--- src/rtl/berger_zero_scrubber_if.sv ---
// berger_zero_scrubber_if: control, status and memory read port bundle for the Berger-zero scrubber
interface berger_zero_scrubber_if #(
  parameter int ADDR_W = 4,
  parameter int DATA_W = 8,
  parameter int CHK_W  = 4,
  parameter int CNT_W  = 5
);
  logic                      start;
  logic                      abort;
  logic                      mem_rd_en;
  logic [ADDR_W-1:0]         mem_addr;
  logic [DATA_W+CHK_W-1:0]   mem_rdata;
  logic                      busy;
  logic                      done;
  logic                      err_pulse;
  logic [ADDR_W-1:0]         err_addr;
  logic [CNT_W-1:0]          err_count;
  logic                      first_err_valid;
  logic [ADDR_W-1:0]         first_err_addr;
  modport master (
    input  start, abort, mem_rdata,
    output mem_rd_en, mem_addr, busy, done, err_pulse, err_addr, err_count, first_err_valid, first_err_addr
  );
  modport slave (
    output start, abort, mem_rdata,
    input  mem_rd_en, mem_addr, busy, done, err_pulse, err_addr, err_count, first_err_valid, first_err_addr
  );
endinterface

--- src/rtl/berger_zero_scrubber.sv ---
// berger_zero_scrubber: walks the Berger-zero memory and counts codewords whose zero count disagrees; BERGER_SCRUB_HALT_EN stops at the first bad word
module berger_zero_scrubber #(
  parameter int ADDR_W = 4,
  parameter int DATA_W = 8,
  parameter int CHK_W  = 4,
  parameter int CNT_W  = 5
) (
  input logic clk,
  input logic rst,
  berger_zero_scrubber_if.master bus
);
  typedef enum logic [1:0] {IDLE, ISSUE, DRAIN, DONE} state_t;
  localparam logic [ADDR_W-1:0] LAST = '1;
  state_t            state;
  logic              rd_q;
  logic [ADDR_W-1:0] addr_q;
  logic [CHK_W-1:0]  zeros;
  logic              bad;
  logic              halt;
  logic              stop;
  logic              chk_en;
  // zero count of the returned data word against its stored check field
  always_comb begin
    zeros = '0;
    for (int i = 0; i < DATA_W; i++) zeros = zeros + CHK_W'(!bus.mem_rdata[CHK_W+i]);
    bad = zeros != bus.mem_rdata[CHK_W-1:0];
`ifdef BERGER_SCRUB_HALT_EN
    halt = bus.first_err_valid;
    stop = bus.err_pulse;
`else
    halt = 1'b0;
    stop = 1'b0;
`endif
    chk_en = rd_q && (state == ISSUE || state == DRAIN) && !bus.abort && !halt;
  end
  // scan sequencer, read qualification pipeline and error bookkeeping
  always_ff @(posedge clk or posedge rst) begin
    if (rst) begin
      state               <= IDLE;
      rd_q                <= 1'b0;
      addr_q              <= '0;
      bus.mem_rd_en       <= 1'b0;
      bus.mem_addr        <= '0;
      bus.busy            <= 1'b0;
      bus.done            <= 1'b0;
      bus.err_pulse       <= 1'b0;
      bus.err_addr        <= '0;
      bus.err_count       <= '0;
      bus.first_err_valid <= 1'b0;
      bus.first_err_addr  <= '0;
    end else begin
      rd_q          <= bus.mem_rd_en;
      addr_q        <= bus.mem_addr;
      bus.err_pulse <= 1'b0;
      bus.done      <= 1'b0;
      if (chk_en && bad) begin
        bus.err_pulse <= 1'b1;
        bus.err_addr  <= addr_q;
        bus.err_count <= &bus.err_count ? bus.err_count : bus.err_count + 1'b1;
        if (!bus.first_err_valid) begin
          bus.first_err_valid <= 1'b1;
          bus.first_err_addr  <= addr_q;
        end
      end
      case (state)
        IDLE: if (bus.start && !bus.abort) begin
          state               <= ISSUE;
          bus.busy            <= 1'b1;
          bus.mem_rd_en       <= 1'b1;
          bus.mem_addr        <= '0;
          bus.err_count       <= '0;
          bus.first_err_valid <= 1'b0;
          bus.first_err_addr  <= '0;
        end
        ISSUE: if (bus.abort) begin
          state         <= IDLE;
          bus.busy      <= 1'b0;
          bus.mem_rd_en <= 1'b0;
        end else if (bus.mem_addr == LAST || stop) begin
          state         <= DRAIN;
          bus.mem_rd_en <= 1'b0;
        end else begin
          bus.mem_addr <= bus.mem_addr + 1'b1;
        end
        DRAIN: begin
          state    <= bus.abort ? IDLE : DONE;
          bus.busy <= 1'b0;
          bus.done <= !bus.abort;
        end
        default: state <= IDLE;
      endcase
    end
  end
endmodule

--- src/flat_wrapper.sv ---
// flat-port wrapper written by rule: the top's interface ports become plain ports
module berger_zero_scrubber_flat 
#(
  parameter int ADDR_W = 4,
  parameter int DATA_W = 8,
  parameter int CHK_W  = 4,
  parameter int CNT_W  = 5
)
  (clk, rst, bus_start, bus_abort, bus_mem_rdata, bus_mem_rd_en, bus_mem_addr, bus_busy, bus_done, bus_err_pulse, bus_err_addr, bus_err_count, bus_first_err_valid, bus_first_err_addr);
  berger_zero_scrubber_if #(.ADDR_W(ADDR_W), .DATA_W(DATA_W), .CHK_W(CHK_W), .CNT_W(CNT_W)) bus_i ();
  input logic clk;
  input logic rst;
  input wire logic [$bits(bus_i.start)-1:0] bus_start;
  input wire logic [$bits(bus_i.abort)-1:0] bus_abort;
  input wire logic [$bits(bus_i.mem_rdata)-1:0] bus_mem_rdata;
  output wire logic [$bits(bus_i.mem_rd_en)-1:0] bus_mem_rd_en;
  output wire logic [$bits(bus_i.mem_addr)-1:0] bus_mem_addr;
  output wire logic [$bits(bus_i.busy)-1:0] bus_busy;
  output wire logic [$bits(bus_i.done)-1:0] bus_done;
  output wire logic [$bits(bus_i.err_pulse)-1:0] bus_err_pulse;
  output wire logic [$bits(bus_i.err_addr)-1:0] bus_err_addr;
  output wire logic [$bits(bus_i.err_count)-1:0] bus_err_count;
  output wire logic [$bits(bus_i.first_err_valid)-1:0] bus_first_err_valid;
  output wire logic [$bits(bus_i.first_err_addr)-1:0] bus_first_err_addr;
  assign bus_i.start = bus_start;
  assign bus_i.abort = bus_abort;
  assign bus_i.mem_rdata = bus_mem_rdata;
  assign bus_mem_rd_en = bus_i.mem_rd_en;
  assign bus_mem_addr = bus_i.mem_addr;
  assign bus_busy = bus_i.busy;
  assign bus_done = bus_i.done;
  assign bus_err_pulse = bus_i.err_pulse;
  assign bus_err_addr = bus_i.err_addr;
  assign bus_err_count = bus_i.err_count;
  assign bus_first_err_valid = bus_i.first_err_valid;
  assign bus_first_err_addr = bus_i.first_err_addr;
  berger_zero_scrubber #(.ADDR_W(ADDR_W), .DATA_W(DATA_W), .CHK_W(CHK_W), .CNT_W(CNT_W)) u_core (.clk(clk), .rst(rst), .bus(bus_i));
endmodule
--- config.mk ---
export PLATFORM = asap7
export DESIGN_NAME = berger_zero_scrubber_flat
export DESIGN_NICKNAME = d
export VERILOG_FILES = /design/src/rtl/berger_zero_scrubber_if.sv /design/src/rtl/berger_zero_scrubber.sv /design/src/flat_wrapper.sv
export SDC_FILE = /design/constraint.sdc
export NUM_CORES = 1
export LEC_CHECK = 0
export BUFFER_PORTS_ARGS = -buffer_cell BUFx4_ASAP7_75t_R
export CORE_ASPECT_RATIO = 1.75
export CORE_UTILIZATION = 40
export CORNER = TC
export DETAILED_ROUTE_END_ITERATION = 16
export HOLD_SLACK_MARGIN = 12.0
export PLACE_DENSITY = 0.66
export SLEW_MARGIN = 10
export SYNTH_ARGS = -nofsm -noshare
export SYNTH_HDL_FRONTEND = slang
export SYNTH_SLANG_ARGS = --single-unit
--- constraint.sdc ---
# times in ps, capacitances in fF
create_clock -name clk -period 500 [get_ports clk]
set_clock_uncertainty 20 [all_clocks]
set_input_delay 25 -clock clk [delete_from_list [all_inputs] [get_ports clk]]
set_output_delay 25 -clock clk [all_outputs]
set_load 2 [all_outputs]
### Word-level counts from Yosys, hierarchy flattened

Cells that the tools add are included.

* logic and storage cells: 80
* input bits: 16
* output and inout bits: 22
* register bits after elaboration: 29

* reductions and logical operators: 22
* equality and inequality tests: 9
* add/sub/neg operators: 9
* muxes and demuxes: 28

Operators with widths (count)
* two-way mux 4 bit: 7
* adder 4 x 1 -> 4 bit: 6
* two-way mux 5 bit: 4
* zero test 1 bit: 9
* two-way mux 1 bit: 9
* two-way mux 2 bit: 4
* one-hot mux 4 bit (2 select lines): 1
* != test 2 bit, second input constant: 3
* one-hot mux 2 bit (3 select lines): 1
* AND reduction 3 bit: 2
* adder 5 x 1 -> 5 bit, second input constant: 1
* AND reduction 5 bit: 1
* adder 4 x 1 -> 4 bit, second input constant: 1
* == test 4 bit, second input constant: 1
* logical AND 1 bit: 4
* != test 4 bit: 1
* AND reduction 4 bit: 1
* != test 3 bit, second input constant: 1
* one-hot mux 1 bit (3 select lines): 1
* nonzero test 3 bit: 1
* adder 1 x 1 -> 2 bit: 1
* == test 2 x 1 -> 1 bit, second input constant: 1
* == test 2 bit, second input constant: 1
* zero test 2 bit: 1
* 5 further kinds: 5

### Logic depth before layout (Yosys ltp)

Gate-level depths: netlist (run 1).

* depth after elaboration: 13
* mapped depth: 14
* depth with buffers taken out: 13

### Least setup slack after synthesis (run 1)

No wires, ideal clock.

* kind: input to register
* from: input bus_mem_rdata[4]
* to: register u_core.bus.err_addr[0] (netlist name)
* stages: 14
* arrival: 488.8 ps
* data required time: 461.2 ps
* slack: -27.6 ps
* path through: FAx1 > XNOR2x2 > FAx1 > INVx1 > FAx1 > FAx1 > XNOR2x2 > OR4x1 > OA31x2 > NAND2x2 > INVx6 > BUFx12f > NAND2x1 > OA21x2

* cells in the longest elaborated chain, start to end: 10

Ends and longest elaborated chain
* from (decl): line flat_wrapper.sv:15 `input wire logic [$bits(bus_i.mem_rdata)-1:0] bus_mem_rdata;`
* zero test 1 bit: line berger_zero_scrubber.sv:25 `for (int i = 0; i < DATA_W; i++) zeros = zeros + CHK_W'(!bus.mem_rdata[CHK_W+i]);`
* adder 1 x 1 -> 2 bit: line berger_zero_scrubber.sv:25
* adder 4 x 1 -> 4 bit (6 in series): line berger_zero_scrubber.sv:25
* != test 4 bit: line berger_zero_scrubber.sv:26 `bad = zeros != bus.mem_rdata[CHK_W-1:0];`
* logical AND 1 bit: line berger_zero_scrubber.sv:56 `if (chk_en && bad) begin`

No other way between the ends.
A chain may end at the register's enable or synchronous reset.

### Final worst setup path (run 1)

* from: input bus_mem_rdata[4]
* to: register u_core.bus.err_addr[0] (netlist name)

* cells in the longest elaborated chain, start to end: 10

Ends and longest elaborated chain (line)
* zero test 1 bit: berger_zero_scrubber.sv:25
* adder 1 x 1 -> 2 bit: berger_zero_scrubber.sv:25
* adder 4 x 1 -> 4 bit (6 in series): berger_zero_scrubber.sv:25
* != test 4 bit: berger_zero_scrubber.sv:26
* logical AND 1 bit: berger_zero_scrubber.sv:56

No other way between the ends.

==> results of run 1 <==
[state kept, by name (all words and copies together) (netlist names)]
name,count
u_core.bus.err_count,5
u_core.addr_q,4
u_core.bus.err_addr,4
u_core.bus.first_err_addr,4
u_core.bus.mem_addr,4
u_core.state,2
u_core.bus.busy,1
u_core.bus.done,1
u_core.bus.err_pulse,1
u_core.bus.first_err_valid,1
u_core.bus.mem_rd_en,1
u_core.rd_q,1
[worst max path at each step]
| stage | end | cells after the start |
|---|---|---|
| after detailed placement | u_core.bus.err_addr[1] | 16 |
| after global routing | u_core.bus.err_addr[0] | 16 |
| after CTS | u_core.bus.err_addr[1] | 16 |
| after floorplan | u_core.bus.err_addr[0] | 14 |
| after global placement | u_core.bus.err_addr[1] | 16 |
| final | u_core.bus.err_addr[0] | 16 |
[cell families (layout without fill, tap and decap cells)]
logic type	after synthesis	count (layout)	share of synthesized area, %
other cells	1	29	0.190
flops	29	29	47.8
buf+inv	45	103	10.5
xor+xnor	6	6	4.25
compound gates	35	35	17.0
simple gates	40	40	16.8
fa+ha+maj	4	4	3.55
[power breakdown]
part / total, mW / switching (mW) / leakage [nW] / internal (mW)
Combinational: 0.148 / 0.0655 / 18.7 / 0.0826
Sequential: 0.108 / 0.0190 / 4.56 / 0.0891
Clock: 0.0514 / 0.0227 / 1.02 / 0.0287
[what timing repair did]
action	CTS	global route
resized for setup	0	10
setup endpoints to repair	0	10
hold buffers	3	1
setup buffers	0	4
endpoints found under the hold margin	2	1
[through the flow]
step / power (mW) / area [sq um]
after floorplan: 0.206 / 24.2
after global placement: 0.250 / 30.4
after detailed placement: 0.250 / 30.4
after CTS: 0.302 / 31.4
after global routing: 0.321 / 32.4
final: 0.308 / 32.4
[layer usage]
metal	routed length [um]	share of wire, %	GRT usage [%]	vias up
M7	0	0	0	-
M6	0	0	0	0
M5	21	5.2	2.96	0
M4	24	6.0	1.85	24
M3	230	57	12.4	61
M2	126	31	10.1	888
M1	-	-	-	643
[cell usage in the layout, fill, tap and decap left out, types with 3 or more instances in the layout]
| cell | n |
|---|---|
| FAx1 | 4 |
| OA211x2 | 8 |
| OR2x2 | 6 |
| OAI21x1 | 3 |
| AO21x1 | 11 |
| BUFx2 | 10 |
| OA21x2 | 8 |
| XNOR2x2 | 3 |
| BUFx3 | 8 |
| AND3x1 | 8 |
| NAND2x1 | 6 |
| TIEHIx1 | 29 |
| INVx1 | 40 |
| DFFASRHQNx1 | 29 |
| OR4x1 | 7 |
| BUFx4 | 34 |
| BUFx6f | 4 |
| NAND2x2 | 4 |
[worst register-to-register path, stage by stage, from the launching register on]
cell	delay, ps
DFFASRHQNx1	89
XNOR2x1	40
NOR3x1	23
OA31x2	34
NAND2x2	28
INVx6	18
BUFx12f	24
NAND2x2	9
OA21x2	23
[cell type report]
cell class                 instances  area [sq um]  area share, %
clock buffer                       8         0.846           2.61
inverter                          42          1.92           5.94
multi-input combinational         85          9.74           30.1
sequential                        29          11.0           33.9
tap                               72          2.10           6.48
tie                               29          1.27           3.92
timing repair buffer              52          5.42           16.7
timing repair inverter             1        0.0875          0.270
==> results.cfg, run 1 <==
[setup_path]
cp_cell_sequence = BUFx6f, FAx1, BUFx3, XNOR2x2, FAx1, INVx1, FAx1, FAx1, XNOR2x2, OR4x1, OA31x2, NAND2x2, INVx6, BUFx12f, NAND2x2, OA21x2
critPathArrivalTime_ps = 503
worstSetupStartpointType = input pin
slowest_delay_ps = 59
critPathKind = in -> reg
cp_slowest_cell = FAx1
cp-end-kind = flip-flop
crit_fanout = 6
regToRegStartpoint = u_core.state[0]
critPathLaunch = bus_mem_rdata[4]
cp_top_family = adder cells
cp.required_ps = 512
crit_top_cell = FAx1
cp.buffers_inverters = 5
reg2reg_depth = 8
r2r_slack_ps = 177
r2r-end = u_core.bus.err_addr[0]

[placed_design]
dp_slack_ps = -50.2
dp_cells = 301
place_hpwl_um = 321
place_congestion = 0.492
portBuffers = 37

[power_and_ir_drop]
powerDensity_nw_per_um2 = 9500
ir_worst_vdd_uv = 5250
p_leak_nw = 24.3

[layout]
nets = 265
fin_cells = 318
fin_util_pct = 58.8
fillers = 324
drive_gt1_share_pct = 39.4
area_growth_syn_to_layout_pct = 40.7
diodes = 0

[die]
core_sq_um = 55.1
num_rows = 36
die_y_um = 12.0
die-area_sq_um = 93.1
start_util_pct = 41.7
num_io_pins = 38
die_w_um = 7.73

[hold_path]
min_path_type = in -> async

[grt]
grt_pass1_wl_um = 684
grt_remaining_overflow = 0
grt.total_usage_pct = 5.64
grt_start_max_net_pins = 30
grt_pass1_vias = 1638

[sta]
fin_crit_sh_pct = 98.3
hold_viol_final = 0
min_period_ps = 491
layout_setup_ws_ps = 8.55
drv_slew = 0
holdWs_ps = 18.4
worst_pin_slew_ps = 235
relSlewSlack_pct = 26.7
max_freq_mhz = 2030
setup_tns_ps = 0
setup_viol = 0

[route]
first_iter_violations = 24
ant_nets = 0
vias = 1616
drt_pass1_iterations = 2
routed_wl_um = 403
wire_per_inst_um = 1.27
drc = 0
via_per_inst = 5.08

[clocking]
cts_sinks = 29
cts_htree_levels = 2
clock_latency_ps = 49
clk_pin_slew_ps = 28
ctsRootBufferMaster = BUFx2
numCtsBuffers = 5
cts_tree = done
cts_max_path_buffers = 2

[yosys]
synthFlopType = DFFASRHQNx1
async_reset_ff_share_pct = 100
synth_cell_type_count = 30
synth-seq-area-share_pct = 47.8
syn_avg_cell_area_sq_um = 0.144
yosysWarnings = 1
synth_area_sq_um = 23.0
yosysMostFrequentCell = INVx1
yosysTopAreaCell = DFFASRHQNx1
synth.top_cells.by_area = DFFASRHQNx1 48%, INVx1 7.6%, AO21x1 4.2%
ys_seq_elements = 29
synth_commonest_cells = 40 x INVx1, 29 x DFFASRHQNx1, 11 x AO21x1
netlist_instances = 160
yosysTopAreaCellShare_pct = 47.8

[run]
maxCapViolCount = 0

[run_status]
status = complete, no violations
No activity file was read; power rests on OpenSTA's default activity.
==> run 2, diff against run 1 <==
--- a/config.mk
+++ b/config.mk
@@ -9,6 +9,7 @@
 export CORE_ASPECT_RATIO = 1.75
 export CORE_UTILIZATION = 40
 export CORNER = TC
+export CTS_BUF_LIST = BUFx4_ASAP7_75t_R BUFx8_ASAP7_75t_R
 export DETAILED_ROUTE_END_ITERATION = 16
 export HOLD_SLACK_MARGIN = 12.0
 export PLACE_DENSITY = 0.66
==> results.cfg, run 2 (same netlist as run 1, synthesis figures left out) <==
[setup_path]
cp-end-kind = flip-flop
critPathArrivalTime_ps = 506
r2r-end = u_core.bus.err_addr[0]
cp.required_ps = 516
reg2reg_depth = 8
cp_slowest_cell = FAx1
critPathKind = in -> reg
worstSetupStartpointType = input pin
crit_top_cell = FAx1
slowest_delay_ps = 59
r2r_slack_ps = 178
cp_cell_sequence = BUFx4f, FAx1, BUFx3, XNOR2x2, FAx1, INVx1, FAx1, FAx1, XNOR2x2, OR4x1, OA31x2, NAND2x2, INVx6, BUFx12f, NAND2x2, OA21x2
cp.buffers_inverters = 5
regToRegStartpoint = u_core.state[0]
cp_top_family = adder cells
crit_fanout = 6

[power_and_ir_drop]
ir_worst_vdd_uv = 4350
powerDensity_nw_per_um2 = 9390
p_leak_nw = 24.1
net-switching-power_mw = 0.108
swShare_pct = 35.7
seq_power_share_pct = 35.9
combinationalPowerShare_pct = 49.1
internal_power_mw = 0.195
power_frac_clock_pct = 15.0

[sta]
hold_viol_final = 0
setup_viol = 0
drv_slew = 0
relSlewSlack_pct = 26.3
fin_crit_sh_pct = 98.0
worst_pin_slew_ps = 236
holdWs_ps = 15.2
max_freq_mhz = 2040
min_period_ps = 490

[route]
drt_pass1_iterations = 3
wire_per_inst_um = 1.28
m3_length_um = 234
dr_wl_m4_um = 26
wl_m2_um = 125
ant_nets = 0
via_per_inst = 5.12
vias = 1629
first_iter_violations = 31
drc = 0
routed_wl_um = 407

[layout]
mostFrequentLayoutCells = 40 x INVx1, 40 x BUFx4, 29 x DFFASRHQNx1, 29 x TIEHIx1, 11 x AO21x1
drive_gt1_share_pct = 39.4
nets = 265
top_register = u_core.bus.err_count
largest_register_ffs = 5
multiInputGateArea_sq_um = 9.74
fin_cells = 318
diodes = 0
area_growth_syn_to_layout_pct = 40.2
fin_util_pct = 58.5
final-seq-area_sq_um = 11.0
fillers = 327

[die]
die_w_um = 7.73
die-area_sq_um = 93.1
num_io_pins = 38
die_y_um = 12.0
core_sq_um = 55.1
num_rows = 36
start_util_pct = 41.7

[clocking]
clock_latency_ps = 53
cts_max_path_buffers = 2
cts_sinks = 29
cts_htree_levels = 2
numCtsBuffers = 5
ctsRootBufferMaster = BUFx4
cts_tree = done
clk_pin_slew_ps = 19

[placed_design]
place_hpwl_um = 321
place_congestion = 0.492
portBuffers = 37
dp_cells = 301

[hold_path]
min_path_type = in -> async

[run_status]
status = complete, no violations

[grt]
grt_start_max_net_pins = 30
grt_remaining_overflow = 0
grt_pass1_wl_um = 692
grt_pass1_vias = 1638
grt.total_usage_pct = 5.68

[run]
maxCapViolCount = 0
## run 2: worst max-delay path by stage
stage	startpoint	endpoint	slack (ps)	cells past startpoint
floorplan	bus_mem_rdata[5]	u_core.bus.err_addr[0]	-24	14
global placement	bus_mem_rdata[5]	u_core.bus.err_addr[1]	-36	16
detailed placement	bus_mem_rdata[5]	u_core.bus.err_addr[1]	-50	16
CTS	bus_mem_rdata[5]	u_core.bus.err_addr[1]	5	16
global route	bus_mem_rdata[4]	u_core.bus.err_addr[0]	-5	16
finish	bus_mem_rdata[4]	u_core.bus.err_addr[0]	10	16
## run 2: routing by layer
| metal | vias up | share of wire (%) | GRT usage, % |
|---|---|---|---|
| M6 | 0 | 0 | 0 |
| M7 | - | 0 | 0 |
| M5 | 0 | 5.2 | 2.83 |
| M4 | 23 | 6.4 | 1.85 |
| M1 | 643 | - | - |
| M3 | 67 | 57 | 12.7 |
| M2 | 896 | 31 | 10.1 |
## run 2: power groups by stage
stage          registers, mW  clock network, mW  logic (mW)
3_3_place_gp           0.109                  0       0.141
2_1_floorplan          0.105                  0       0.101
6_report               0.109             0.0454       0.149
3_5_place_dp           0.109                  0       0.141
5_1_grt                0.110             0.0485       0.157
4_1_cts                0.108             0.0459       0.143
## run 2: area by class of cell
cell class	count	area share (%)
well taps	72	6.51
repair buffers	52	16.8
multi-input cells	85	30.2
repair inverters	1	0.271
tie cells	29	3.93
clock inverters	2	0.362
flip-flops and latches	29	34.1
clock buffers	6	1.90
inverters	42	5.96
## run 2: metrics by stage
stage / instance area [sq um] / setup TNS [ps] / worst slack [ps] / total power, mW
6_report: 32.3 / 0 / 9.87 / 0.303
2_1_floorplan: 24.2 / -263 / -24.5 / 0.206
3_5_place_dp: 30.4 / -597 / -50.2 / 0.250
4_1_cts: 31.4 / 0 / 4.53 / 0.297
5_1_grt: 32.3 / -16.1 / -5.10 / 0.316
3_3_place_gp: 30.4 / -408 / -35.9 / 0.250
## run 2: what timing repair did
action,CTS,global route
endpoints found under the hold margin,3,0
hold buffers,4,0
setup buffers,0,4
endpoints found under the setup margin,0,9
resized for setup,0,9
